==> config.mk <==
export PLATFORM = asap7
export DESIGN_NAME = spi_slave_alu
export DESIGN_NICKNAME = d
export VERILOG_FILES = /design/src/rtl/spi_slave_alu.sv
export SDC_FILE = /design/constraint.sdc
export NUM_CORES = 1
export LEC_CHECK = 0
export BUFFER_PORTS_ARGS = -buffer_cell BUFx4_ASAP7_75t_R
export CORE_MARGIN = 1
export CORE_UTILIZATION = 40
export CORNER = WC
export CTS_BUF_LIST = BUFx8_ASAP7_75t_R BUFx16f_ASAP7_75t_R
export DETAILED_ROUTE_END_ITERATION = 12
export PLACE_DENSITY_LB_ADDON = 0.3
export SYNTH_ARGS = -nofsm -noshare
export SYNTH_HDL_FRONTEND = slang
export SYNTH_SLANG_ARGS = --single-unit
==> constraint.sdc <==
# times in ps, capacitances in fF
create_clock -name clk_arduino -period 1567 [get_ports clk_arduino]
set_input_delay 235.05 -clock clk_arduino [delete_from_list [all_inputs] [get_ports clk_arduino]]
set_output_delay 235.05 -clock clk_arduino [all_outputs]
set_load 1 [all_outputs]
==> src/rtl/spi_slave_alu.sv <==
// SPI-clocked ALU slave: receives start bit, A, B and a 2-bit opcode on MOSI (LSB first),
// latches the RES_W-bit result onto leds/carry and shifts it back on MISO.
module spi_slave_alu #(
  parameter int OP_W = 4
) (
  input  logic            clk_arduino,
  input  logic            reset,
  input  logic            MOSI,
  input  logic            CS,
  output logic            MISO,
  output logic [OP_W-1:0] leds,
  output logic            carry,
  output logic            frame_done,
  output logic [2:0]      dbg_state
);

  localparam int RES_W = OP_W + 1;
  localparam int CNT_W = $clog2(OP_W + 1);

  typedef enum logic [2:0] {
    IDLE  = 3'd0,
    RX_A  = 3'd1,
    RX_B  = 3'd2,
    RX_OP = 3'd3,
    EXEC  = 3'd4,
    TX    = 3'd5
  } state_t;

  state_t            state_q, state_d;
  logic [CNT_W-1:0]  cnt_q, cnt_d;
  logic [OP_W-1:0]   a_q, a_d;
  logic [OP_W-1:0]   b_q, b_d;
  logic [1:0]        op_q, op_d;
  logic [RES_W-2:0]  tx_q, tx_d;
  logic              miso_q, miso_d;
  logic [OP_W-1:0]   leds_q, leds_d;
  logic              carry_q, carry_d;
  logic              done_q, done_d;
  logic [RES_W-1:0]  a_ext, b_ext, alu_res;

  assign a_ext = {1'b0, a_q};
  assign b_ext = {1'b0, b_q};

  // Subtraction in RES_W bits leaves the borrow in the top bit.
  always_comb begin
    alu_res = '0;
    case (op_q)
      2'b00:   alu_res = a_ext + b_ext;
      2'b01:   alu_res = a_ext - b_ext;
      2'b10:   alu_res = a_ext & b_ext;
      default: alu_res = a_ext | b_ext;
    endcase
  end

  always_comb begin
    state_d = state_q;
    cnt_d   = cnt_q;
    a_d     = a_q;
    b_d     = b_q;
    op_d    = op_q;
    tx_d    = tx_q;
    miso_d  = miso_q;
    leds_d  = leds_q;
    carry_d = carry_q;
    done_d  = 1'b0;
    case (state_q)
      IDLE: begin
        if (!CS && MOSI) begin
          state_d = RX_A;
          cnt_d   = '0;
        end
      end
      RX_A: begin
        a_d   = {MOSI, a_q[OP_W-1:1]};
        cnt_d = cnt_q + CNT_W'(1);
        if (cnt_q == CNT_W'(OP_W - 1)) begin
          state_d = RX_B;
          cnt_d   = '0;
        end
      end
      RX_B: begin
        b_d   = {MOSI, b_q[OP_W-1:1]};
        cnt_d = cnt_q + CNT_W'(1);
        if (cnt_q == CNT_W'(OP_W - 1)) begin
          state_d = RX_OP;
          cnt_d   = '0;
        end
      end
      RX_OP: begin
        op_d  = {MOSI, op_q[1]};
        cnt_d = cnt_q + CNT_W'(1);
        if (cnt_q == CNT_W'(1)) begin
          state_d = EXEC;
          cnt_d   = '0;
        end
      end
      EXEC: begin
        leds_d  = alu_res[OP_W-1:0];
        carry_d = alu_res[OP_W];
        done_d  = 1'b1;
        miso_d  = alu_res[0];
        tx_d    = alu_res[RES_W-1:1];
        state_d = TX;
        cnt_d   = '0;
      end
      TX: begin
        // Bit 0 went out at EXEC; the last edge here only retires the final bit.
        if (cnt_q == CNT_W'(RES_W - 1)) begin
          miso_d  = 1'b0;
          state_d = IDLE;
          cnt_d   = '0;
        end else begin
          miso_d = tx_q[0];
          tx_d   = tx_q >> 1;
          cnt_d  = cnt_q + CNT_W'(1);
        end
      end
      default: begin
        state_d = IDLE;
        cnt_d   = '0;
      end
    endcase
    if (CS && (state_q != IDLE)) begin
      state_d = IDLE;
      cnt_d   = '0;
      a_d     = '0;
      b_d     = '0;
      op_d    = '0;
      tx_d    = '0;
      miso_d  = 1'b0;
      leds_d  = leds_q;
      carry_d = carry_q;
      done_d  = 1'b0;
    end
  end

  always_ff @(posedge clk_arduino or negedge reset) begin
    if (!reset) begin
      state_q <= IDLE;
      cnt_q   <= '0;
      a_q     <= '0;
      b_q     <= '0;
      op_q    <= '0;
      tx_q    <= '0;
      miso_q  <= 1'b0;
      leds_q  <= '0;
      carry_q <= 1'b0;
      done_q  <= 1'b0;
    end else begin
      state_q <= state_d;
      cnt_q   <= cnt_d;
      a_q     <= a_d;
      b_q     <= b_d;
      op_q    <= op_d;
      tx_q    <= tx_d;
      miso_q  <= miso_d;
      leds_q  <= leds_d;
      carry_q <= carry_d;
      done_q  <= done_d;
    end
  end

  assign MISO       = miso_q;
  assign leds       = leds_q;
  assign carry      = carry_q;
  assign frame_done = done_q;
  assign dbg_state  = state_q;

endmodule
==> results of run 1 <==
final cells by class:
| class | count | area [sq um] | area share |
|---|---|---|---|
| Sequential cell | 27 | 10.2 | 0.346 |
| Tap cell | 58 | 1.69 | 0.0572 |
| Multi-Input combinational cell | 124 | 13.1 | 0.443 |
| Clock buffer | 3 | 0.525 | 0.0178 |
| Inverter | 32 | 1.46 | 0.0493 |
| Tie cell | 27 | 1.18 | 0.0399 |
| Clock inverter | 1 | 0.0437 | 0.00148 |
| Timing Repair Buffer | 13 | 1.33 | 0.0449 |
registers in the layout (all words and copies together), names as in the netlist:
signal and cells:
cnt_q 3, dbg_state 3, carry 1, frame_done 1, MISO 1, leds 4
a_q 4, tx_q 4, b_q 4, op_q 2
per-layer routing:
layer  track usage  vias up  share of wire
M1               -      681              -
M2           0.136     1016           0.44
M3           0.109       60           0.49
M4          0.0122        9          0.052
M5          0.0190        0          0.023
M6               0        0              0
M7               0        -              0
cells in the final DEF, fill, tap and decap left out, types with 2 or more instances in the layout:
master and count:
AND2x2 9, AND3x1 12, AO21x1 18, AO22x1 2, AO32x1 3, BUFx4 13, BUFx8 3, DFFASRHQNx1 27
FAx1 2, INVx1 30, INVx2 2, MAJx2 4, NAND2x1 17, NOR2x1 8, OA211x2 12, OA21x2 6
OAI21x1 2, OAI22x1 4, OR3x1 7, OR4x1 3, TIEHIx1 27, XNOR2x1 2, XNOR2x2 4
path summary, 6_finish.rpt:
| path | end | from | slack [ps] |
|---|---|---|---|
| hold / removal | tx_q[0] | tx_q[0] | 84 |
| max in group asynchronous | tx_q[0] | reset | 1356 |
| min in group asynchronous | b_q[2] | reset | 182 |
| setup reg to reg | tx_q[2] | op_q[1] | 978 |
| hold reg to reg | tx_q[0] | tx_q[0] | 84 |
| setup / recovery | dbg_state[2] | dbg_state[2] | 978 |
kinds of logic (layout without fill, tap and decap cells):
| kind of cell | after synthesis | after routing | synth area share |
|---|---|---|---|
| AND/OR/NAND/NOR | 61 | 61 | 0.210 |
| buffers and inverters | 51 | 49 | 0.112 |
| AO/OA/AOI/OAI | 50 | 50 | 0.209 |
| flip-flops | 27 | 27 | 0.389 |
| XOR/XNOR | 7 | 7 | 0.0437 |
| adder cells (fa/ha/maj) | 6 | 6 | 0.0354 |
| other | 1 | 27 | 0.00166 |
stage by stage:
stage | total power (uW) | setup WS (ps) | util | cell area, sq um
floorplan | 87.1 | 1001 | - | 27.5
global placement | 92.0 | 985 | 0.460 | 29.0
detailed placement | 92.6 | 975 | 0.460 | 29.0
CTS | 103 | 977 | 0.469 | 29.6
global route | 107 | 955 | 0.469 | 29.6
finish | 102 | 978 | 0.469 | 29.6
worst max-delay path: cells and delay by family, from the launching register on:
family	cells	cell delay, ps
flops	1	155
buf+inv	2	131
power groups by stage:
stage          combinational [uW]  sequential (uW)  clock [uW]
6_report                     61.3             30.9        10.1
4_1_cts                      61.5             30.9        10.3
3_3_place_gp                 60.9             31.1           0
5_1_grt                      64.9             31.5        10.7
3_5_place_dp                 61.4             31.2           0
2_1_floorplan                60.7             26.4           0
==> results.txt, run 1 <==
Outcome: finished clean
Worst slew margin: 0.451
Average wire per standard cell: 1.55 um
Number of routed nets with antenna violations: 0
Kind of critical path: flop to output pin
Hpwl dp: 334 um
Most common cell in the netlist: INVx1
Total track usage: 0.0567
Setup TNS: 0 ps
Final routed DRC violation total: 0
First-pass GRT wire length: 747 um
Mapped cell area: 26.3 sq um
Worst endpoint required time: 1332 ps
Htree depth: 1
Nets@finish: 234
Post-CTS sizing: 0
Sw Share: 0.407
Unique cell type count in the Yosys netlist: 34
Primary FF master, synth: DFFASRHQNx1
Die Y: 10.1 um
CTS buffer count: 3
Post-CTS Setup Repair Bufs: 0
Setup Skew: 3.61 ps
Synth Register Bits: 27
Core ar.: 63.0 sq um
Vias per inst: 6.20
DRT Wirelength: 441 um
Synth top cells by count: INVx1, DFFASRHQNx1, AO21x1
Net Sw Power: 41.6 uW
Hold Path Depth: 1
Layout Cells excl Fill: 285
Max stage delay on crit path: 155 ps
Clock power share: 0.099
Worst-skew pair later-pin latency: 66 ps
Die W: 10.1 um
Slew @ Worst Pin: 176 ps
Pre-antenna DRT Iters: 3
Logic pwr share: 0.599
Synth Instances: 203
Row count: 29
Area leader, netlist: DFFASRHQNx1
CTS tree: built
Fmax: 1.70 GHz
Cells after DPL: 281
Avg Inst Size Synth: 0.130 sq um
Post-synth ARST share: 1.00
Final Cycle Share: 0.376
WL M2: 193 um
RSZ-0062 raised after global routing: no
Bufs on Longest Clock Path: 2
Diodes inserted: 0
Port Buffers: 13
Critical path startpoint category: flop
Critical Path Sink Type: output pin
Share of cells above drive strength 1: 0.264
Root buffer cell: BUFx8
Final Max Tran Viols: 0
VDD IR-drop max: 0.711 mV
DRT iter0 DRCs: 51
# fillers: 344
Final hold vios: 0
CP cell instances: INVx1, BUFx4
M4 WL: 23 um
Slowest CP cell: DFFASRHQNx1
Int Pwr: 60.4 uW
Minimum clock period: 589 ps
Top cell type's share of synthesized area: 0.389
P_leak: 0.280 uW
Starting Density: 0.418
GR Overflow Total: 0
Largest net degree at the start of global routing: 28
Vias in the first global route: 1614
Seq/Total Area, Yosys: 0.389
Top post-synthesis cells by area: DFFASRHQNx1, AO21x1, NAND2x1
Clock sink total: 27
Reg2Reg Depth: 9
Max_cap viols: 0
Hold_ws: 84.4 ps
Synth warn: 1
Worst-path clk slew: 27 ps
Seq pwr share: 0.302
Crit path max fanout: 14
Arr. time, crit path: 354 ps
Syn-to-layout area delta: 12.3%
M3 WL: 214 um
Via count: 1766
Boundary pin count: 14
Gpl congestion: 0.569
Full die area: 102 sq um
Path category of the worst min-delay check: flop to flop
PD cells: 3460 nW/um^2
Hold buffer count at CTS: 0
Setup-failing EPs final: 0
No activity file was read; power rests on OpenSTA's default activity.
==> run 2: changes to the inputs <==
--- a/config.mk
+++ b/config.mk
@@ -5,6 +5,7 @@
 export SDC_FILE = /design/constraint.sdc
 export NUM_CORES = 1
 export LEC_CHECK = 0
+export ABC_AREA = 1
 export BUFFER_PORTS_ARGS = -buffer_cell BUFx4_ASAP7_75t_R
 export CORE_MARGIN = 1
 export CORE_UTILIZATION = 40
==> constraint.sdc (replaced) <==
# times in ps, capacitances in fF
create_clock -name clk_arduino -period 565 [get_ports clk_arduino]
set_input_delay 84.75 -clock clk_arduino [delete_from_list [all_inputs] [get_ports clk_arduino]]
set_output_delay 84.75 -clock clk_arduino [all_outputs]
set_load 1 [all_outputs]
==> run 2 against run 1 <==
Worst setup slack got worse by 930 ps. Combinational power increased by 130%. Clock skew is 0.20 ps lower. Critical path type is now flop to flop. Final area is 5.3% higher. Wire length up 2.3%. Sequential power up 120%. Largest power group unchanged.
==> results.txt, run 2 <==
Setup Skew: 3.41 ps
Syn-to-layout area delta: 16.0%
Nets@finish: 253
Mapped cell area: 26.8 sq um
Final routed DRC violation total: 0
Seq/Total Area, Yosys: 0.382
Hpwl dp: 362 um
Final hold vios: 0
DRT iter0 DRCs: 75
Vias in the first global route: 1728
DRT Wirelength: 451 um
Commonest non-fill, non-tap cell in the layout: INVx1
Diodes inserted: 0
Fmax: 1.93 GHz
Critical path startpoint category: flop
Via count: 1821
Synth Register Bits: 27
Most common cell in the netlist: INVx1
Total track usage: 0.0590
Setup TNS: 0 ps
Boundary pin count: 14
RSZ-0062 raised after global routing: no
GR Overflow Total: 0
Unique cell type count in the Yosys netlist: 32
Minimum clock period: 519 ps
Core ar.: 66.0 sq um
Die W: 10.2 um
Post-CTS Setup Repair Bufs: 0
Most frequent cells in the layout: INVx1, DFFASRHQNx1, TIEHIx1
PD cells: 7580 nW/um^2
Top post-synthesis cells by area: DFFASRHQNx1, AO21x1, NAND2x1
Worst-skew pair later-pin latency: 66 ps
Final setup margin: 46.4 ps
Pre-antenna DRT Iters: 3
# fillers: 363
Hold buffer count at CTS: 0
Slowest CP cell: DFFASRHQNx1
Number of routed nets with antenna violations: 0
Clock sink total: 27
Crit path buf inv count: 1
Synth warn: 1
Outcome: finished clean
Post-CTS sizing: 0
Crit path max fanout: 4
Die Y: 10.2 um
Vias per inst: 5.95
Bufs on Longest Clock Path: 2
Htree depth: 1
Area of the multi-input gates: 14.0 sq um
Final Cycle Share: 0.918
Top cell type's share of synthesized area: 0.382
Max_cap viols: 0
First-pass GRT wire length: 786 um
Path category of the worst min-delay check: primary input to async pin
Post-synth ARST share: 1.00
Max stage delay on crit path: 114 ps
Critical Path Sink Type: flop
CTS tree: built
Primary FF master, synth: DFFASRHQNx1
Port Buffers: 13
Setup-failing EPs final: 0
Worst endpoint required time: 600 ps
Avg Inst Size Synth: 0.130 sq um
Largest net degree at the start of global routing: 28
Synth Instances: 206
Arr. time, crit path: 554 ps
Worst-path clk slew: 27 ps
Reg area: 10.2 sq um
Full die area: 104 sq um
Synth top cells by count: INVx1, DFFASRHQNx1, AO21x1
Starting Density: 0.406
Average wire per standard cell: 1.47 um
CP cell instances: NAND2x1, NAND2x1, XOR2x2, FAx1, INVx1, FAx1, AOI22x1, AO21x1, OAI22x1
Root buffer cell: BUFx8
Family with the most delay on the worst path: adder cells
Area leader, netlist: DFFASRHQNx1
CTS buffer count: 3
Final Max Tran Viols: 0
P_leak: 0.326 uW
Gpl congestion: 0.542
Setup slack, reg-to-reg: 46 ps
Post-Place Setup Slack: 47.2 ps
Slew @ Worst Pin: 149 ps
Kind of critical path: flop to flop
Row count: 30
Worst slew margin: 0.534
VDD IR-drop max: 1.43 mV
Share of cells above drive strength 1: 0.211
## run 2: changes by cell type after synthesis, sizes merged, moves of 7 or more
cell / change
AOI21: +10
BUF: -11
NOR2: +10
OA211: -9
OAI21: +8
OR3: -7
## run 2: power by group
| group | switching [uW] | total, uW | internal [uW] | leakage (uW) |
|---|---|---|---|---|
| registers | 13.9 | 67.3 | 53.4 | 0.0530 |
| logic | 78.2 | 141 | 62.3 | 0.263 |
| clock network | 13.4 | 27.9 | 14.5 | 0.0103 |
| total | 106 | 236 | 130 | 0.326 |
## run 2: metrics by stage
stage / util / cells / hold slack [ps] / power, uW / area [sq um]
after floorplan: - / 232 / 56.5 / 188 / 28.0
after global placement: 0.463 / 302 / 83.3 / 208 / 30.6
after detailed placement: 0.463 / 302 / 83.5 / 210 / 30.6
after CTS: 0.471 / 306 / 33.2 / 237 / 31.1
after global routing: 0.471 / 306 / 33.7 / 248 / 31.1
final: 0.471 / 306 / 31.7 / 236 / 31.1
## run 2: area by class of cell
cell class | instances | area share
tie | 27 | 0.0379
sequential | 27 | 0.329
inverter | 36 | 0.0557
clock inverter | 1 | 0.00141
tap | 60 | 0.0562
clock buffer | 3 | 0.0169
multi-input combinational | 134 | 0.449
timing repair buffer | 18 | 0.0543
## run 2: worst paths after layout
kind,from,endpoint,depth (start not counted)
worst min register to register,tx_q[1],tx_q[1],1
max in group asynchronous,reset,b_q[3],1
worst max-delay path,op_q[1],tx_q[1],9
min in group clk_arduino,MOSI,op_q[1],2
worst min-delay path,reset,cnt_q[0],1
worst max register to register,op_q[1],tx_q[1],9
## run 2: worst register-to-register path, stage delays in order (launching register included)
cell	delay, ps
DFFASRHQNx1	114
NAND2x1	42
NAND2x1	20
XOR2x2	55
FAx1	30
INVx1	40
FAx1	87
AOI22x1	37
AO21x1	43
OAI22x1	21
## run 2: logic make-up after synthesis
logic type                 count (synthesis)  share of synthesized area
AOI/OAI and AO/OA                         64                      0.258
xor gates and xnor gates                   3                     0.0179
adders and majority gates                  2                     0.0152
buffers and inverters                     44                     0.0962
DFF                                       27                      0.382
other                                      1                    0.00163
and+or+nand+nor                           65                      0.230
## run 2: routing by layer
layer,up-vias,track usage,routed length (um)
M1,724,-,-
M2,1013,0.145,190
M3,78,0.116,220
M4,6,0.0125,34
M5,0,0.0130,6
M6,0,0,0
M7,-,0,0
==> run 3: changes to the inputs <==
--- a/config.mk
+++ b/config.mk
@@ -10,7 +10,6 @@
 export CORE_MARGIN = 1
 export CORE_UTILIZATION = 40
 export CORNER = WC
-export CTS_BUF_LIST = BUFx8_ASAP7_75t_R BUFx16f_ASAP7_75t_R
 export DETAILED_ROUTE_END_ITERATION = 12
 export PLACE_DENSITY_LB_ADDON = 0.3
 export SYNTH_ARGS = -nofsm -noshare
==> run 3 against run 2 <==
Via count up 2.6%. Worst setup slack lost 9.1 ps. Die area unchanged. Sequential power is essentially flat. Critical endpoint unchanged.
==> results.txt, run 3 (synthesized netlist as in run 2, its figures left out) <==
Average wire per standard cell: 1.47 um
Post-CTS Setup Repair Bufs: 0
Worst endpoint required time: 613 ps
Total Power: 226 uW
Via count: 1869
Final routed DRC violation total: 0
Setup-failing EPs final: 0
Path category of the worst min-delay check: primary input to async pin
Max stage delay on crit path: 126 ps
DRT iter0 DRCs: 86
Hold buffer count at CTS: 0
Logic pwr share: 0.622
Fmax: 1.90 GHz
Slowest CP cell: DFFASRHQNx1
Arr. time, crit path: 576 ps
Final hold vios: 0
Final Cycle Share: 0.934
Most frequent cells in the layout: INVx1, DFFASRHQNx1, TIEHIx1
Hold_ws: 9.45 ps
Root buffer cell: BUFx2
Full die area: 104 sq um
CTS tree: built
Diodes inserted: 0
Die Y: 10.2 um
Number of routed nets with antenna violations: 0
Post-CTS sizing: 0
Net Sw Power: 105 uW
Minimum clock period: 528 ps
Worst-path clk slew: 70 ps
Worst slew margin: 0.539
Commonest non-fill, non-tap cell in the layout: INVx1
Core ar.: 66.0 sq um
PD cells: 7340 nW/um^2
GR Overflow Total: 0
Critical path startpoint category: flop
Setup Skew: 8.83 ps
CP cell instances: NAND2x1, NAND2x1, XOR2x2, FAx1, INVx1, FAx1, AOI22x1, AO21x1, OAI22x1
Final Max Tran Viols: 0
Syn-to-layout area delta: 15.0%
P_leak: 0.319 uW
First-pass GRT wire length: 781 um
Die W: 10.2 um
Clock sink total: 27
Total track usage: 0.0585
Slew @ Worst Pin: 148 ps
Share of cells above drive strength 1: 0.215
Clock power share: 0.082
Hpwl dp: 362 um
Worst-skew pair later-pin latency: 77 ps
Seq pwr share: 0.296
Critical Path Sink Type: flop
Largest net degree at the start of global routing: 28
Starting Density: 0.406
Outcome: finished clean
Layout Cells excl Fill: 306
Vias per inst: 6.11
Kind of critical path: flop to flop
Util after Layout: 0.467
CTS buffer count: 3
Gpl congestion: 0.542
VDD IR-drop max: 1.54 mV
Row count: 30
Bufs on Longest Clock Path: 2
Int Pwr: 121 uW
Port Buffers: 13
Crit path max fanout: 4
Vias in the first global route: 1721
Setup TNS: 0 ps
Htree depth: 1
Sw Share: 0.464
Boundary pin count: 14
DRT Wirelength: 450 um
Max_cap viols: 0
Nets@finish: 253
Cells after DPL: 302
RSZ-0062 raised after global routing: no
Pre-antenna DRT Iters: 2
==> run 3: cell count changes in the layout (fill, tap and decap cells not counted) <==
cell and change:
BUFx2 +4, BUFx8 -3, INVx1 -1
==> run 3: layout make-up <==
class | instances | area [sq um]
repair buffers | 18 | 1.69
inverters | 36 | 1.74
clock buffers | 4 | 0.292
tie cells | 27 | 1.18
multi-input cells | 134 | 14.0
fillers | 366 | 35.2
flip-flops and latches | 27 | 10.2
well taps | 60 | 1.75
==> run 3: worst max-delay path, delay by kind of cell (launching register included) <==
family | cells | cell delay, ps
compound gates | 3 | 100
xor+xnor | 1 | 55
fa+ha+maj | 2 | 116
buf+inv | 1 | 40
flops | 1 | 126
simple gates | 2 | 62
==> run 3: worst paths after layout <==
check                      startpoint      end  slack [ps]  depth (start not counted)
min in group clk_arduino         MOSI  op_q[1]          47                          2
max in group asynchronous       reset   b_q[3]         518                          1
min                             reset     MISO           9                          1
max                           op_q[1]  tx_q[1]          37                          9
min reg2reg                   tx_q[1]  tx_q[1]          82                          1
max reg2reg                   op_q[1]  tx_q[1]          37                          9
==> run 3: per-layer routing <==
layer / vias to the layer above / GRT usage / routed length (um)
M7: - / 0 / 0
M1: 724 / - / -
M4: 6 / 0.0113 / 37
M5: 0 / 0.0130 / 7
M3: 79 / 0.115 / 218
M2: 1060 / 0.145 / 188
M6: 0 / 0 / 0
==> run 3: metrics by stage <==
stage | cell area [sq um] | setup WS (ps)
after floorplan | 28.0 | 14.1
after global placement | 30.6 | 57.2
after detailed placement | 30.6 | 47.2
after CTS | 30.9 | 37.4
after global routing | 30.9 | 14.8
final | 30.9 | 37.4
==> run 3: power groups by stage <==
stage | clock network, uW | registers [uW] | logic, uW
floorplan | 0 | 65.6 | 123
global placement | 0 | 68.1 | 140
detailed placement | 0 | 68.3 | 141
CTS | 19.2 | 67.2 | 142
global route | 20.2 | 68.2 | 149
finish | 18.6 | 67.0 | 141
